===== src/rtl/arm_pkg.sv =====
// Shared encodings for the operand shifter: shift types and controller states.
package arm_pkg;

    typedef enum logic [1:0] {
        SH_LSL = 2'b00,
        SH_LSR = 2'b01,
        SH_ASR = 2'b10,
        SH_ROR = 2'b11
    } shift_t;

    typedef enum logic [1:0] {
        ST_IDLE  = 2'b00,
        ST_SHIFT = 2'b01,
        ST_DONE  = 2'b10
    } state_t;

    localparam int CNT_W = 6;

endpackage


===== src/rtl/operand_shifter_shift_step.sv =====
// One combinational shifter slice: shifts by 0..STEP positions, reports the last bit out.
module shift_step
    import arm_pkg::*;
#(
    parameter int STEP = 1
) (
    input  logic [31:0] value_i,
    input  shift_t      type_i,
    input  logic        rrx_i,
    input  logic        rrx_bit_i,
    input  logic [2:0]  amt_i,
    output logic [31:0] value_o,
    output logic        last_o
);

    logic [31:0] v;
    logic        l;

    always_comb begin
        v = value_i;
        l = 1'b0;
        for (int i = 0; i < STEP; i++) begin
            if (3'(i) < amt_i) begin
                case (type_i)
                    SH_LSL: begin
                        l = v[31];
                        v = {v[30:0], 1'b0};
                    end
                    SH_LSR: begin
                        l = v[0];
                        v = {1'b0, v[31:1]};
                    end
                    SH_ASR: begin
                        l = v[0];
                        v = {v[31], v[31:1]};
                    end
                    default: begin
                        // RRX rotates the captured carry in instead of bit 0
                        l = v[0];
                        v = {(rrx_i ? rrx_bit_i : v[0]), v[31:1]};
                    end
                endcase
            end
        end
        value_o = v;
        last_o  = l;
    end

endmodule


===== src/rtl/operand_shifter.sv =====
// Multi-cycle ARM-style operand shifter (LSL/LSR/ASR/ROR, rotated immediate), STEP bits per cycle.
// Define ARM_SHIFT_SPECIAL_EN to decode register amount 0 as LSR#32 / ASR#32 / RRX.
//
// state  | meaning
// IDLE   | waiting for start
// SHIFT  | shifting, remaining count > 0, busy high
// DONE   | result valid, done pulse; may accept a new start
module operand_shifter
    import arm_pkg::*;
#(
    parameter int STEP = 1
) (
    input  logic        clk,
    input  logic        reset_n,
    input  logic        start,
    input  logic        imm_mode,
    input  logic [1:0]  shift_type,
    input  logic [4:0]  amount,
    input  logic [31:0] operand,
    input  logic        carry_in,
    output logic [31:0] result,
    output logic        carry_out,
    output logic        busy,
    output logic        done
);

    if (!(STEP == 1 || STEP == 2 || STEP == 4)) begin : g_step_check
        $error("operand_shifter: STEP must be 1, 2 or 4");
    end

    localparam logic [2:0] STEP3 = 3'(STEP);

    state_t           state_q, state_d;
    logic [31:0]      result_q, result_d;
    logic             carry_q, carry_d;
    logic [CNT_W-1:0] rem_q, rem_d;
    shift_t           type_q, type_d;
    logic             rrx_q, rrx_d;

    logic [CNT_W-1:0] n_dec;
    logic [31:0]      src_dec;
    shift_t           type_dec;
    logic             rrx_dec;

    always_comb begin
        type_dec = shift_t'(shift_type);
        src_dec  = operand;
        n_dec    = {1'b0, amount};
        rrx_dec  = 1'b0;
        if (imm_mode) begin
            type_dec = SH_ROR;
            src_dec  = {24'b0, operand[7:0]};
            n_dec    = {1'b0, operand[11:8], 1'b0};
        end
`ifdef ARM_SHIFT_SPECIAL_EN
        else if (amount == 5'd0) begin
            case (type_dec)
                SH_LSR, SH_ASR: n_dec = 6'd32;
                SH_ROR: begin
                    n_dec   = 6'd1;
                    rrx_dec = 1'b1;
                end
                default: ;
            endcase
        end
`endif
    end

    logic [2:0]       step_amt;
    logic [31:0]      step_val;
    logic             step_last;
    logic [CNT_W-1:0] rem_next;

    assign step_amt = (rem_q < {3'b0, STEP3}) ? rem_q[2:0] : STEP3;
    assign rem_next = rem_q - {3'b0, step_amt};

    shift_step #(.STEP(STEP)) u_step (
        .value_i   (result_q),
        .type_i    (type_q),
        .rrx_i     (rrx_q),
        .rrx_bit_i (carry_q),
        .amt_i     (step_amt),
        .value_o   (step_val),
        .last_o    (step_last)
    );

    logic accept;

    always_comb begin
        state_d  = state_q;
        result_d = result_q;
        carry_d  = carry_q;
        rem_d    = rem_q;
        type_d   = type_q;
        rrx_d    = rrx_q;
        busy     = 1'b0;
        done     = 1'b0;
        accept   = 1'b0;
        case (state_q)
            ST_IDLE: accept = start;
            ST_SHIFT: begin
                busy     = 1'b1;
                result_d = step_val;
                carry_d  = step_last;
                rem_d    = rem_next;
                if (rem_next == '0) state_d = ST_DONE;
            end
            ST_DONE: begin
                done   = 1'b1;
                accept = start;
                if (!start) state_d = ST_IDLE;
            end
            default: state_d = ST_IDLE;
        endcase
        if (accept) begin
            result_d = src_dec;
            carry_d  = carry_in;
            rem_d    = n_dec;
            type_d   = type_dec;
            rrx_d    = rrx_dec;
            state_d  = (n_dec == '0) ? ST_DONE : ST_SHIFT;
        end
    end

    always_ff @(posedge clk) begin
        if (!reset_n) begin
            state_q  <= ST_IDLE;
            result_q <= '0;
            carry_q  <= 1'b0;
            rem_q    <= '0;
            type_q   <= SH_LSL;
            rrx_q    <= 1'b0;
        end else begin
            state_q  <= state_d;
            result_q <= result_d;
            carry_q  <= carry_d;
            rem_q    <= rem_d;
            type_q   <= type_d;
            rrx_q    <= rrx_d;
        end
    end

    assign result    = result_q;
    assign carry_out = carry_q;

endmodule


===== config.mk =====
export PLATFORM = ihp-sg13g2
export DESIGN_NAME = operand_shifter
export DESIGN_NICKNAME = d
export VERILOG_FILES = /design/src/rtl/arm_pkg.sv /design/src/rtl/operand_shifter_shift_step.sv /design/src/rtl/operand_shifter.sv
export SDC_FILE = /design/constraint.sdc
export NUM_CORES = 1
export LEC_CHECK = 0
export BUFFER_PORTS_ARGS = -buffer_cell sg13g2_buf_2
export CORE_UTILIZATION = 55
export CTS_BUF_LIST = sg13g2_buf_8
export DETAILED_ROUTE_END_ITERATION = 16
export GPL_TIMING_DRIVEN = 1
export PLACE_DENSITY_LB_ADDON = 0.12
export SLEW_MARGIN = 20
export SYNTH_ARGS = -nofsm -noshare
export SYNTH_HDL_FRONTEND = slang
export SYNTH_HIERARCHICAL = 1
export SYNTH_SLANG_ARGS = --single-unit

===== constraint.sdc =====
create_clock -name clk -period 2.33 [get_ports clk]
set_input_delay 0.3495 -clock clk [delete_from_list [all_inputs] [get_ports clk]]
set_output_delay 0.3495 -clock clk [all_outputs]
set_load 0.005 [all_outputs]

===== ihp-sg13g2_excerpts/config.mk =====
# From ihp-sg13g2/config.mk (excerpt)
# A value set with ?= is a default, which the design's own settings replace.
export DONT_USE_CELLS += \
sg13g2_lgcp_1 \
sg13g2_sighold \
sg13g2_slgcp_1 \
sg13g2_dfrbp_2
export IO_PLACER_V ?= Metal2
export IO_PLACER_H ?= Metal3
export MIN_ROUTING_LAYER    ?= Metal2
export MAX_ROUTING_LAYER    ?= Metal5

===== ihp-sg13g2_excerpts/tech.lef =====
# From ihp-sg13g2/lef/sg13g2_tech.lef (excerpt)
LAYER Metal1
  TYPE ROUTING ;
  DIRECTION HORIZONTAL ;
  PITCH 0.42 ;
  WIDTH 0.16 ;
END Metal1
LAYER Metal2
  TYPE ROUTING ;
  DIRECTION VERTICAL ;
  PITCH 0.48 ;
  WIDTH 0.20 ;
END Metal2
LAYER Metal3
  TYPE ROUTING ;
  DIRECTION HORIZONTAL ;
  PITCH 0.42 ;
  WIDTH 0.20 ;
END Metal3
LAYER Metal4
  TYPE ROUTING ;
  DIRECTION VERTICAL ;
  PITCH 0.48 ;
  WIDTH 0.20 ;
END Metal4
LAYER Metal5
  TYPE ROUTING ;
  DIRECTION HORIZONTAL ;
  PITCH 0.42 ;
  WIDTH 0.20 ;
END Metal5
# From ihp-sg13g2/lef/sg13g2_stdcell.lef (excerpt)
SITE CoreSite
  CLASS CORE ;
  SIZE 0.48 BY 3.78 ;
END CoreSite

===== ihp-sg13g2_excerpts/setRC.tcl =====
# From ihp-sg13g2/setRC.tcl (excerpt)
# kohm/um and pF/um, for estimates until the routed wires are extracted.
set_layer_rc -layer Metal2 -resistance 2.53519E-03 -capacitance 1.69121E-04
set_layer_rc -layer Metal3 -resistance 1.54329E-03 -capacitance 1.82832E-04
set_layer_rc -layer Metal4 -resistance 6.31424E-04 -capacitance 1.66454E-04
set_layer_rc -layer Metal5 -resistance 6.84051E-04 -capacitance 8.57431E-05
set_wire_rc -signal -resistance 2.07259E-03 -capacitance 1.73072E-04
set_wire_rc -clock -resistance 2.48603E-03 -capacitance 1.44812E-04

===== ihp-sg13g2_excerpts/cells.lib =====
/* Parts of the Liberty data used for synthesis and timing (excerpt, values as in the source). It
   holds, for a selection of cell families, the type with the most total area after synthesis of the
   first run. Some cells of the worst setup path after synthesis of the first run are included.
   Delay tables are given for some arcs of that path, cut to the rows and columns near its slews and
   loads. Further tables are examples, with their first few index points only. Other cells,
   attributes and tables are omitted. */
/* ihp-sg13g2/lib/sg13g2_stdcell_typ_1p20V_25C.lib */
library (sg13g2_stdcell_typ_1p20V_25C) {
  delay_model : table_lookup;
  capacitive_load_unit (1,pf);
  leakage_power_unit : "1pW";
  time_unit : "1ns";
  voltage_unit : "1V";
  nom_temperature : 25;
  nom_voltage : 1.2;
  operating_conditions (sg13g2_stdcell_typ_1p20V_25C) {
    process : 1;
    temperature : 25;
    voltage : 1.2;
  }
  power_lut_template (POWER_7x7ds1) {
    variable_1 : input_transition_time;
    variable_2 : total_output_net_capacitance;
  }
  lu_table_template (TIMING_DELAY_7x7ds1) {
    variable_1 : input_net_transition;
    variable_2 : total_output_net_capacitance;
  }
  power_lut_template (passive_POWER_7x1ds1) {
    variable_1 : input_transition_time;
  }
  cell (sg13g2_a21oi_1) {
    area : 9.072;
    cell_leakage_power : 114.477;
    pin (Y) {
      direction : "output";
      function : "!((A1*A2)+B1)";
      max_capacitance : 0.3;
    }
    pin (A1) {
      direction : "input";
      capacitance : 0.00301392;
      rise_capacitance : 0.00298592;
      fall_capacitance : 0.00304192;
    }
    pin (A2) {
      direction : "input";
      capacitance : 0.00304949;
      rise_capacitance : 0.00309582;
      fall_capacitance : 0.00300316;
    }
    pin (B1) {
      direction : "input";
      capacitance : 0.00287829;
      rise_capacitance : 0.0029488;
      fall_capacitance : 0.00280779;
    }
  }
  cell (sg13g2_buf_8) {
    area : 23.5872;
    pin (X) {
      direction : "output";
      function : "A";
      max_capacitance : 2.4;
      timing () {
        related_pin : "A";
        timing_sense : positive_unate;
        timing_type : combinational;
        cell_rise (TIMING_DELAY_7x7ds1) {
          index_1 ("0.0966, 0.174");
          index_2 ("0.001, 0.1872, 0.312");
          values ( \
            "0.0936785, 0.167695, 0.211413", \
            "0.118276, 0.194256, 0.23788" \
          );
        }
      }
    }
    pin (A) {
      direction : "input";
      capacitance : 0.00856578;
      rise_capacitance : 0.00870885;
      fall_capacitance : 0.00842272;
    }
  }
  cell (sg13g2_dfrbpq_1) {
    area : 48.9888;
    cell_leakage_power : 510.516;
    pin (Q) {
      direction : "output";
      function : "IQ";
      max_capacitance : 0.3;
      timing () {
        related_pin : "CLK";
        timing_sense : non_unate;
        timing_type : rising_edge;
        cell_fall (TIMING_DELAY_7x7ds1) {
          index_1 ("0.0186, 0.0966");
          index_2 ("0.001, 0.0234");
          values ( \
            "0.154285, 0.209118", \
            "0.191894, 0.246853" \
          );
        }
      }
    }
    pin (CLK) {
      direction : "input";
      capacitance : 0.00276968;
      rise_capacitance : 0.00296935;
      fall_capacitance : 0.00253673;
      internal_power () {
        rise_power (passive_POWER_7x1ds1) {
          index_1 ("0.0186, 0.0966");
          values ( \
            "0.0110468, 0.0106605" \
          );
        }
      }
    }
    pin (D) {
      direction : "input";
      capacitance : 0.00141962;
      rise_capacitance : 0.00140953;
      fall_capacitance : 0.00142972;
    }
    pin (RESET_B) {
      direction : "input";
      capacitance : 0.00508666;
      rise_capacitance : 0.00509659;
      fall_capacitance : 0.00507838;
    }
    ff (IQ,IQN) {
      clear : "RESET_B'";
      clocked_on : "CLK";
      next_state : "D";
    }
  }
  cell (sg13g2_mux2_1) {
    area : 18.144;
    cell_leakage_power : 246.339;
    pin (X) {
      direction : "output";
      function : "(!S*A0)+(S*A1)";
      max_capacitance : 0.3;
      internal_power () {
        related_pin : "S";
        rise_power (POWER_7x7ds1) {
          index_1 ("0.0186, 0.0966");
          index_2 ("0.001, 0.0234");
          values ( \
            "0.00907677, 0.00945737", \
            "0.00898543, 0.00934673" \
          );
        }
      }
    }
    pin (A0) {
      direction : "input";
      capacitance : 0.00278055;
      rise_capacitance : 0.00282301;
      fall_capacitance : 0.00273808;
    }
    pin (A1) {
      direction : "input";
      capacitance : 0.00288461;
      rise_capacitance : 0.0029269;
      fall_capacitance : 0.00284232;
    }
    pin (S) {
      direction : "input";
      capacitance : 0.00505031;
      rise_capacitance : 0.00509659;
      fall_capacitance : 0.00500403;
    }
  }
  cell (sg13g2_nand2_1) {
    area : 7.2576;
    pin (Y) {
      direction : "output";
      function : "!(A*B)";
      max_capacitance : 0.3;
      timing () {
        related_pin : "A";
        timing_sense : negative_unate;
        timing_type : combinational;
        cell_fall (TIMING_DELAY_7x7ds1) {
          index_1 ("0.0966, 0.174, 0.3294");
          index_2 ("0.001, 0.0234, 0.039");
          values ( \
            "0.0529312, 0.165599, 0.230177", \
            "0.0657727, 0.201198, 0.27019", \
            "0.083334, 0.257155, 0.338092" \
          );
        }
      }
    }
    pin (A) {
      direction : "input";
      capacitance : 0.00288593;
      rise_capacitance : 0.00292764;
      fall_capacitance : 0.00284422;
    }
    pin (B) {
      direction : "input";
      capacitance : 0.00297812;
      rise_capacitance : 0.00309603;
      fall_capacitance : 0.0028602;
    }
  }
  cell (sg13g2_nand3b_1) {
    area : 12.7008;
    cell_leakage_power : 134.524;
    pin (Y) {
      direction : "output";
      function : "!(!A_N*B*C)";
      max_capacitance : 0.3;
    }
    pin (A_N) {
      direction : "input";
      capacitance : 0.00222256;
      rise_capacitance : 0.00225252;
      fall_capacitance : 0.00219259;
    }
    pin (B) {
      direction : "input";
      capacitance : 0.00297309;
      rise_capacitance : 0.00307879;
      fall_capacitance : 0.00286738;
    }
    pin (C) {
      direction : "input";
      capacitance : 0.00298984;
      rise_capacitance : 0.00311115;
      fall_capacitance : 0.00286853;
    }
  }
  cell (sg13g2_nor2_1) {
    area : 7.2576;
    cell_leakage_power : 82.9235;
    pin (Y) {
      direction : "output";
      function : "!(A+B)";
      max_capacitance : 0.3;
    }
    pin (A) {
      direction : "input";
      capacitance : 0.00304068;
      rise_capacitance : 0.00301218;
      fall_capacitance : 0.00306918;
    }
    pin (B) {
      direction : "input";
      capacitance : 0.00291906;
      rise_capacitance : 0.00299277;
      fall_capacitance : 0.00284534;
    }
  }
  cell (sg13g2_nor4_2) {
    area : 21.7728;
    pin (Y) {
      direction : "output";
      function : "!(A+B+C+D)";
      max_capacitance : 0.6;
      timing () {
        related_pin : "A";
        timing_sense : negative_unate;
        timing_type : combinational;
        cell_rise (TIMING_DELAY_7x7ds1) {
          index_1 ("0.0186, 0.0966, 0.174");
          index_2 ("0.001, 0.0468");
          values ( \
            "0.111204, 0.386114", \
            "0.13666, 0.41212", \
            "0.153314, 0.431654" \
          );
        }
      }
    }
    pin (A) {
      direction : "input";
      capacitance : 0.00575888;
      rise_capacitance : 0.00569235;
      fall_capacitance : 0.0058254;
    }
    pin (B) {
      direction : "input";
      capacitance : 0.00571716;
      rise_capacitance : 0.00569981;
      fall_capacitance : 0.0057345;
    }
    pin (C) {
      direction : "input";
      capacitance : 0.00567206;
      rise_capacitance : 0.00570015;
      fall_capacitance : 0.00564397;
    }
    pin (D) {
      direction : "input";
      capacitance : 0.00553397;
      rise_capacitance : 0.00571868;
      fall_capacitance : 0.00534926;
    }
  }
}

# --- Cells and area after synthesis of the first run, for the excerpt's cell types ---
synth_cell_usage:
  columns: ["lib_cell", "n", "total_area_um2"]
  rows:
  - ["dfrbpq_1", 43, 2106.5]
  - ["mux2_1", 87, 1578.5]
  - ["nand3b_1", 27, 342.9]
  - ["a21oi_1", 33, 299.4]
  - ["nor2_1", 31, 225.0]
  - ["buf_8", 9, 212.3]
  - ["nand2_1", 28, 203.2]
  - ["nor4_2", 1, 21.8]
  - ["other types (24)", 88, 1041.3]
  - ["all cells", 347, 6030.9]

# --- Slew, load and delay along the worst setup path after synthesis of the first run ---
# Ideal clock, no wire load.
synth_launch:
  path_type: "register -> register"
  launch_clock_arrival_ns: 0.0000
synth_arcs:
  columns: ["lib_cell", "pins", "edge_in_out", "in_slew_ns", "fanout", "load_cap_pF", "arc_delay_ns", "t_out_ns"]
  rows:
  - ["dfrbpq_1", "CLK -> Q", "rise -> fall", 0.0000, 5, 0.0207, 0.1934, 0.1934]
  - ["nor4_2", "A -> Y", "fall -> rise", 0.0709, 7, 0.0195, 0.2395, 0.4329]
  - ["nand2_1", "A -> Y", "rise -> fall", 0.2242, 1, 0.0030, 0.0850, 0.5179]
  - ["nor3_1", "A -> Y", "fall -> rise", 0.0641, 1, 0.0027, 0.1065, 0.6244]
  - ["buf_2", "A -> X", "rise -> rise", 0.0756, 9, 0.0490, 0.1574, 0.7819]
  - ["buf_8", "A -> X", "rise -> rise", 0.1088, 10, 0.0510, 0.1175, 0.8994]
  - ["mux2_1", "S -> X", "rise -> fall", 0.0421, 1, 0.0028, 0.1541, 1.0535]
  - ["mux2_2", "A1 -> X", "fall -> fall", 0.0356, 1, 0.0029, 0.1279, 1.1814]
  - ["nand2_1", "B -> Y", "fall -> rise", 0.0369, 1, 0.0031, 0.0389, 1.2203]
  - ["a21oi_1", "A2 -> Y", "rise -> fall", 0.0389, 1, 0.0014, 0.0531, 1.2734]
synth_path_end:
  arrival_ns: 1.2734
  required_ns: 2.2040
  slack_ns: 0.9306

==> out/summary.txt, run 1 <==
Comb pwr share: 0.201
DRT Metal2 WL: 6.639 mm
Max Cap Viol: 0
Final TNS setup: 0 ns
Metal3 routed WL: 4.833 mm
fillcell total: 550
Crit Path Category: reg -> reg
Slew headroom: 0.8806
Tcrit/Tclk final: 0.8013
largest net degree at the start of global routing: 9
Max FO, Critical Path: 8
Core Box Area: 10630 um^2
die area: 19520 um^2
max-fanout violation count: 0
Worst EP required: 2.38 ns
Synth Register Bits: 43
fin. max-slew vios: 0
pwr/cell area: 281.3 nW/um^2
Via Count: 2803
Overall Global Routing Usage: 0.08284
htree depth: 3
count of non-filler cells in the finished layout: 491
RSZ-0062 raised after global routing: false
IO buf count: 78
worst path arrival time: 1.92 ns
wire per inst: 23.82 um
Clk pwr share: 0.248
Resize count post-CTS: 0
DR WL Metal4: 224 um
Startpoint Class: flop
YS warnings: 4
CTS tree: built
final hold viol count: 0
FF-to-FF setup slack: 0.46 ns
sequential fraction of design power: 0.551
CP max stage cell: nor4_2
final core utilization: 0.6682
Cells after Synth: 347
Hold/Removal Path Class: reg -> reg
drt pass-1 iters: 4
post-route ant nets: 0
Internal Pwr Total: 1.578 mW
number of inserted diodes: 0
DR vias/cell: 5.709
Avg Cell Area, Syn: 17.38 um^2
DRC Markers: 0
clock skew: 0.002676 ns
post-layout instance area: 7103 um^2
Final GP Congestion: 0.5193
n_taps: 0
Area growth, synth to finish: 17.78%
status: finished, final reports clean
Synth area leaders: dfrbpq_1 35%, mux2_1 26%, nand3b_1 5.7%, a21oi_1 5.0%, nor2_1 3.7%
layout net count: 532
Yosys top cell by area: dfrbpq_1
pre-CTS WS: 0.4724 ns
Final Power: 1.998 mW
Initial Util: 0.5673
initial antenna violation count: 0
TritonCTS sink count: 43
fin crit period: 1.867 ns
vias in the first global route: 2914
dpl cells: 477
slowest cell delay on critical path: 0.31 ns
Yosys cell types: 32
Placed Area: 6864 um^2
P_leak: 255.6 nW
CTS buffer count: 9
clock root buffer: buf_8
io pins: 79
Yosys top cell area share: 0.3493
Worst Tran Pin Value: 0.2995 ns
worst-path cell chain: nor4_2 -> nand2_1 -> nor3_1 -> buf_1 -> buf_1 -> mux2_1 -> mux2_2 -> nand2_1 -> a21oi_1
hold_buf cts: 0
chip width: 139.7 um
f_max: 0.5356 GHz
setup bufs post-CTS: 0
total routed wirelength: 11.70 mm
worst-case clock buffer depth: 2
Buf/Inv on CP: 2
post-synthesis cell area: 6031 um^2
CP Capture Type: flop
Die Y-Extent: 139.7 um
sw power: 0.4198 mW
first-pass GRT wire length: 18.55 mm
placed wire-length estimate: 9.347 mm
Site Rows: 27
number of DRC markers in iteration 0: 210
Top Family by Delay on Critical Path: simple AND/OR/NAND/NOR gates
Clk Latency, worst-skew pair: 0.17 ns
WHS: 0.3090 ns
sequential element share of the synthesized area: 0.3493
Final setup viols: 0
global route overflow: 0
VDD IR max: 0.003265 V
clock transition at the registers of the reported paths: 0.03 ns
post-route setup slack: 0.4629 ns
layout cell share with drive strength beyond 1: 0.2200
Sw Share: 0.2101
## cells in the final DEF, fill, tap and decap left out
master    instances
xor2_1            1
buf_8             9
nor2_2            1
nor4_2            1
buf_1            34
a22oi_1           4
tiehi            43
mux2_2           11
nor4_1            5
or2_1             1
inv_4             1
nand4_1           1
nor2b_1           5
dfrbpq_1         43
tielo             3
nand3_1           2
a21oi_1          33
and2_1            3
nor2_1           31
nand2b_1          3
a221oi_1          1
buf_2            80
nand2b_2          1
nand2_1          28
nor3_1           12
nor3_2            4
mux2_1           87
nand3b_1         27
inv_1             9
o21ai_1           7
## layout make-up
| class | instances | area, um^2 | share of cell area |
|---|---|---|---|
| multi-input combinational | 269 | 3418 | 0.4812 |
| sequential | 43 | 2107 | 0.2966 |
| timing repair buffer | 114 | 972.5 | 0.1369 |
| tie | 46 | 333.8 | 0.04700 |
| clock buffer | 9 | 212.3 | 0.02989 |
| inverter | 5 | 32.66 | 0.004598 |
| clock inverter | 5 | 27.22 | 0.003831 |
## sequential cells by signal, indices dropped and copies added, names as in the netlist
| register | cells |
|---|---|
| type_q | 2 |
| state_q | 2 |
| carry_out | 1 |
| result | 32 |
| rem_q | 6 |
## final timing paths
check,cells after the start,startpoint,endpoint
setup / recovery,9,rem_q[2],result[17]
hold / removal,2,rem_q[5],rem_q[5]
setup reg to reg,9,rem_q[2],result[17]
hold reg to reg,2,rem_q[5],rem_q[5]
## power groups by stage
stage | registers, mW | logic (mW) | clock network (mW)
after global routing | 1.11 | 0.437 | 0.539
final | 1.10 | 0.401 | 0.495
after detailed placement | 1.11 | 0.400 | 0
after global placement | 1.11 | 0.392 | 0
after CTS | 1.10 | 0.402 | 0.503
after floorplan | 1.10 | 0.340 | 0
## kinds of logic (layout without fill, tap and decap cells)
family	count (synthesis)	after routing	synth area share
buf+inv	33	133	0.08153
simple gates	125	125	0.1965
flops	43	43	0.3493
other cells	2	46	0.002407
compound gates	45	45	0.06977
mux	98	98	0.2981
xor+xnor	1	1	0.002407
## layer usage
| metal | vias to the layer above | global-route usage | share of wire |
|---|---|---|---|
| Metal4 | 0 | 0.001437 | 0.019 |
| Metal3 | 53 | 0.1188 | 0.41 |
| Metal1 | 1503 | - | - |
| Metal2 | 1247 | 0.2247 | 0.57 |
| Metal5 | - | 0 | 0 |
## worst register-to-register path, stage by stage (launching register included)
cell	delay, ns
dfrbpq_1	0.23
nor4_2	0.31
nand2_1	0.10
nor3_1	0.14
buf_1	0.24
buf_1	0.27
mux2_1	0.21
mux2_2	0.13
nand2_1	0.05
a21oi_1	0.07
## cells in the mapped netlist
library cell  count
mux2_2           11
nand2b_2          1
nor4_2            1
o21ai_1           7
nand2_1          28
tielo             1
inv_4             1
or2_1             1
tiehi             1
buf_8             9
dfrbpq_1         43
nor3_1           12
mux2_1           87
nor4_1            5
a21oi_1          33
nand4_1           1
buf_1             8
inv_1             4
nand3b_1         27
buf_4             3
nor3_2            4
buf_2             6
nor2b_1           5
nor2_1           31
nor2_2            1
nand2b_1          3
xor2_1            1
nand3_1           2
and2_1            3
buf_16            2
a221oi_1          1
a22oi_1           4
Power figures use the tool's default switching activity.
==> run 2: changes to the inputs <==
--- a/config.mk
+++ b/config.mk
@@ -5,6 +5,7 @@
 export SDC_FILE = /design/constraint.sdc
 export NUM_CORES = 1
 export LEC_CHECK = 0
+export ABC_AREA = 1
 export BUFFER_PORTS_ARGS = -buffer_cell sg13g2_buf_2
 export CORE_UTILIZATION = 55
 export CTS_BUF_LIST = sg13g2_buf_8
==> constraint.sdc (replaced) <==
create_clock -name clk -period 1.9 [get_ports clk]
set_input_delay 0.285 -clock clk [delete_from_list [all_inputs] [get_ports clk]]
set_output_delay 0.285 -clock clk [all_outputs]
set_load 0.005 [all_outputs]
==> run 2 against run 1 <==
  * Critical path depth grew 2
  * Wire length grew 4.9%
  * Flip-flop and latch count is the same
  * Worst hold slack gained 0.0026 ns
  * Setup slack lost 0.060 ns
  * Largest cell class unchanged
==> out/summary.txt, run 2 <==
WHS: 0.3115 ns
XOR/XNOR Fraction of Synth Area: 0.002472
Tcrit/Tclk final: 0.7878
worst-path cell chain: nor2_2 -> nand3_1 -> nor2_1 -> nand2b_1 -> buf_1 -> buf_1 -> nand3_1 -> o21ai_1 -> nand2b_1 -> o21ai_1 -> a21oi_1
P_leak: 217.2 nW
post-synthesis simple-gate area fraction: 0.2163
slowest cell delay on critical path: 0.22 ns
status: finished, final reports clean
Yosys top cell area share: 0.3588
post-synthesis mux area share: 0
Slew headroom: 0.9254
Resize count post-CTS: 0
Synth area leaders: dfrbpq_1 36%, o21ai_1 20%, nand2_1 10%, a21oi_1 6.6%, inv_1 6.2%
Metal3 routed WL: 5.408 mm
die area: 19130 um^2
largest net degree at the start of global routing: 9
clock skew: 0.005781 ns
count of non-filler cells in the finished layout: 643
Avg Cell Area, Syn: 11.98 um^2
Largest register FFs: 32
largest family of logic cells by synthesized area: compound AO/OA/AOI/OAI gates
post-route ant nets: 0
io pins: 79
Max FO, Critical Path: 8
Placed Area: 6868 um^2
worst path arrival time: 1.55 ns
htree depth: 3
GR Layer Usage Metal2: 0.2343
number of inserted diodes: 0
max-fanout violation count: 0
VDD IR max: 0.005491 V
Core Box Area: 10100 um^2
initial antenna violation count: 0
post-synthesis compound-gate area fraction: 0.2806
Worst EP required: 1.95 ns
top-count cell post-synth: o21ai_1
clock root buffer: buf_8
placed wire-length estimate: 9.912 mm
RSZ-0062 raised after global routing: false
Cells after Synth: 490
Site Rows: 26
DRC Markers: 0
n_taps: 0
wire per inst: 19.09 um
drt pass-1 iters: 6
Clk Latency, worst-skew pair: 0.18 ns
Overall Global Routing Usage: 0.08949
chip width: 138.3 um
Max Cap Viol: 0
post-synthesis cell area: 5871 um^2
Startpoint Class: flop
commonest cells after routing, fill and taps aside: 132 x o21ai_1, 81 x nand2_1, 79 x buf_2
Crit Path Category: reg -> reg
Worst Tran Pin Value: 0.1871 ns
Final GP Congestion: 0.5404
pwr/cell area: 386.0 nW/um^2
Final setup viols: 0
sequential element share of the synthesized area: 0.3588
DRT Metal2 WL: 6.335 mm
Commonest cells post-synth: 132 x o21ai_1, 81 x nand2_1, 67 x inv_1
CP Capture Type: flop
commonest non-fill, non-tap cell in the layout: o21ai_1
Via Count: 3585
Hold/Removal Path Class: in -> reg
hold_buf cts: 0
Initial Util: 0.5816
worst-case clock buffer depth: 2
Yosys top cell by area: dfrbpq_1
Yosys cell types: 26
FF-to-FF setup slack: 0.40 ns
TritonCTS sink count: 43
layout cell share with drive strength beyond 1: 0.1540
CTS buffer count: 9
Synth Register Bits: 43
CP max stage cell: dfrbpq_1
final hold viol count: 0
fin crit period: 1.497 ns
Metal3 Usage GRT: 0.1358
f_max: 0.6681 GHz
clock transition at the registers of the reported paths: 0.03 ns
Final TNS setup: 0 ns
number of DRC markers in iteration 0: 327
post-layout instance area: 7107 um^2
total routed wirelength: 12.27 mm
dpl cells: 629
setup bufs post-CTS: 0
layout net count: 684
final core utilization: 0.7040
grt peak-use layer: Metal2
vias in the first global route: 3447
DR WL Metal4: 525 um
Area growth, synth to finish: 21.04%
Die Y-Extent: 138.3 um
fin. max-slew vios: 0
global route overflow: 0
DR vias/cell: 5.575
first-pass GRT wire length: 20.02 mm
ys flop type: dfrbpq_1
Metal4 usage: 0.0004871
CTS tree: built
YS warnings: 4
IO buf count: 78
## run 2: cell types whose count changed after synthesis, sizes merged, moves of 4 or more
cell	delta
nand2	+55
inv	+66
nand3b	-27
mux2	-98
nor3	-12
nand2b	+9
a21oi	+11
nor2	-15
nand3	+33
nor4	-4
buf	+8
o21ai	+125
## run 2: worst paths after layout
check | endpoint | start | depth (start not counted)
setup / recovery | result[7] | rem_q[0] | 11
hold / removal | type_q[1] | shift_type[1] | 3
setup reg to reg | result[7] | rem_q[0] | 11
hold reg to reg | rem_q[5] | rem_q[5] | 2
## run 2: kinds of logic (layout without fill, tap and decap cells)
family | after synthesis | after routing
other | 2 | 47
AND/OR/NAND/NOR | 157 | 157
AO/OA/AOI/OAI | 180 | 180
flip-flops | 43 | 43
XOR/XNOR | 1 | 1
buffers and inverters | 107 | 215
## run 2: final cells by class
class                   instances  area, um^2
fillers                       551        2988
tie cells                      47       341.1
clock inverters                 5       27.22
multi-input cells             338        2932
inverters                      71       401.0
clock buffers                   9       212.3
flip-flops and latches         43        2107
repair buffers                130        1087
## run 2: metal layers
layer	vias to the layer above	share of wire
Metal3	118	0.44
Metal5	-	0.00024
Metal2	1561	0.52
Metal4	4	0.043
Metal1	1902	-
## run 2: worst max-delay path, delay by kind of cell (launching register included)
| family | cells | cell delay, ns |
|---|---|---|
| compound gates | 3 | 0.20 |
| flops | 1 | 0.22 |
| buf+inv | 2 | 0.31 |
| simple gates | 6 | 0.64 |
## run 2: power by group
part,total (mW),internal (mW),switching [mW]
registers,1.44,1.37,0.0636
clock network,0.603,0.356,0.247
logic,0.704,0.281,0.423
total,2.74,2.01,0.734
## run 2: per-stage QoR
step                      total power [mW]  setup WS, ns
after global placement               2.118        0.4892
final                                2.743        0.4033
after CTS                            2.752        0.4173
after floorplan                      1.942        0.7429
after detailed placement             2.143        0.4275
after global routing                 2.901        0.2517
==> run 3: changes to the inputs <==
--- a/config.mk
+++ b/config.mk
@@ -5,7 +5,7 @@
 export SDC_FILE = /design/constraint.sdc
 export NUM_CORES = 1
 export LEC_CHECK = 0
-export ABC_AREA = 1
+export ABC_AREA = 0
 export BUFFER_PORTS_ARGS = -buffer_cell sg13g2_buf_2
 export CORE_UTILIZATION = 55
 export CTS_BUF_LIST = sg13g2_buf_8
==> constraint.sdc (replaced) <==
create_clock -name clk -period 1.5 [get_ports clk]
set_input_delay 0.225 -clock clk [delete_from_list [all_inputs] [get_ports clk]]
set_output_delay 0.225 -clock clk [all_outputs]
set_load 0.005 [all_outputs]
==> run 3 against run 2 <==
  * Clock skew decreased by 0.0030 ns
  * Flip-flop and latch count did not move
  * Die area is 2.0% higher
  * Sequential share of layout area decreased by 0.91 points
  * Critical path depth down 2
  * Highest routed layer is now Metal4
==> out/summary.txt, run 3 (synthesis gave the netlist of run 1 again) <==
io pins: 79
RSZ-0062 raised after global routing: false
Tcrit/Tclk final: 0.9169
Final GP Congestion: 0.5376
slowest cell delay on critical path: 0.22 ns
clock transition at the registers of the reported paths: 0.03 ns
R2R depth: 9
global route overflow: 0
Metal3 routed WL: 4.968 mm
CTS tree: built
Largest register FFs: 32
clock skew: 0.002732 ns
Slew headroom: 0.9106
Crit Path Category: reg -> reg
Final TNS setup: 0 ns
Die Y-Extent: 139.7 um
total routed wirelength: 11.92 mm
WHS: 0.2341 ns
CP max stage cell: dfrbpq_1
WHS Path Cells: 3
commonest cells after routing, fill and taps aside: 88 x buf_2, 87 x mux2_1, 44 x buf_1
Hold/Removal Path Class: in -> reg
P_leak: 238.1 nW
chip width: 139.7 um
Multi-input gate area: 3426 um^2
layout net count: 554
Area growth, synth to finish: 21.57%
layout cell share with drive strength beyond 1: 0.2359
DRC Markers: 0
final hold viol count: 0
Clk Latency, worst-skew pair: 0.17 ns
Initial Util: 0.5673
CP Capture Type: flop
Startpoint Class: flop
Worst EP required: 1.55 ns
die area: 19520 um^2
Site Rows: 27
TritonCTS sink count: 43
max-fanout violation count: 0
fillcell total: 573
Max Cap Viol: 0
first-pass GRT wire length: 19.26 mm
FF+latch area: 2107 um^2
DRT Metal2 WL: 6.658 mm
Worst Tran Pin Value: 0.2241 ns
IO buf count: 78
Final setup viols: 0
clock root buffer: buf_8
Via Count: 2846
commonest non-fill, non-tap cell in the layout: buf_2
fin. max-slew vios: 0
drt pass-1 iters: 4
DR WL Metal4: 294 um
htree depth: 3
worst-case clock buffer depth: 2
CTS buffer count: 9
worst path arrival time: 1.43 ns
Core Box Area: 10630 um^2
placed wire-length estimate: 9.499 mm
wire per inst: 23.24 um
fin crit period: 1.375 ns
number of inserted diodes: 0
VDD IR max: 0.005271 V
post-route ant nets: 0
largest net degree at the start of global routing: 9
worst-path cell chain: nor4_2 -> nand2_1 -> nor3_2 -> buf_2 -> buf_4 -> mux2_1 -> mux2_1 -> nand2_1 -> a21oi_1
Overall Global Routing Usage: 0.08621
pwr/cell area: 427.8 nW/um^2
Max FO, Critical Path: 8
vias in the first global route: 3018
DR vias/cell: 5.548
f_max: 0.7271 GHz
n_taps: 0
number of DRC markers in iteration 0: 173
hold_buf cts: 0
initial antenna violation count: 0
Final Power: 3.137 mW
status: finished, final reports clean
-- run 3: worst max-delay path: cells and delay by family, from the launching register on --
kind | cells | cell delay, ns
AOI/OAI and AO/OA | 1 | 0.06
buffers and inverters | 2 | 0.29
DFF | 1 | 0.22
muxes | 2 | 0.30
and+or+nand+nor | 4 | 0.40
-- run 3: per-stage QoR --
step | cells | setup WS [ns] | cell area, um^2 | utilization
2_1_floorplan | 391 | 0.1006 | 6350 | -
3_3_place_gp | 490 | 0.09999 | 7004 | 0.6588
3_5_place_dp | 490 | 0.04493 | 7004 | 0.6588
4_1_cts | 504 | 0.02797 | 7243 | 0.6813
5_1_grt | 513 | 0.01758 | 7332 | 0.6897
6_report | 513 | 0.1247 | 7332 | 0.6897
-- run 3: path summary, 6_finish.rpt --
check                                 start         end  slack (ns)
worst max-delay path               rem_q[4]  result[22]        0.12
worst min-delay path            operand[23]  result[23]        0.23
worst max register to register     rem_q[4]  result[22]        0.12
worst min register to register     rem_q[5]    rem_q[5]        0.30
-- run 3: layer usage --
metal / global-route usage / up-vias / share of wire
Metal1: - / 1543 / -
Metal2: 0.2328 / 1253 / 0.56
Metal3: 0.1255 / 50 / 0.42
Metal4: 0 / 0 / 0.025
Metal5: 0 / - / 0
-- run 3: report_power, final --
part | internal (mW) | switching (mW)
combinational | 0.384 | 0.287
clock | 0.451 | 0.311
sequential | 1.65 | 0.0563
-- run 3: layout make-up --
class / count / share of cell area
Clock buffer: 9 / 0.02895
Clock inverter: 5 / 0.003712
Inverter: 5 / 0.004454
Multi-Input combinational cell: 269 / 0.4672
Sequential cell: 43 / 0.2873
Tie cell: 46 / 0.04553
Timing Repair Buffer: 136 / 0.1628
-- run 3: timing repair --
item | 4_1_cts | 5_1_grt
setup buffers | 0 | 9
gates resized for setup | 0 | 4
setup endpoints to repair | 0 | 20
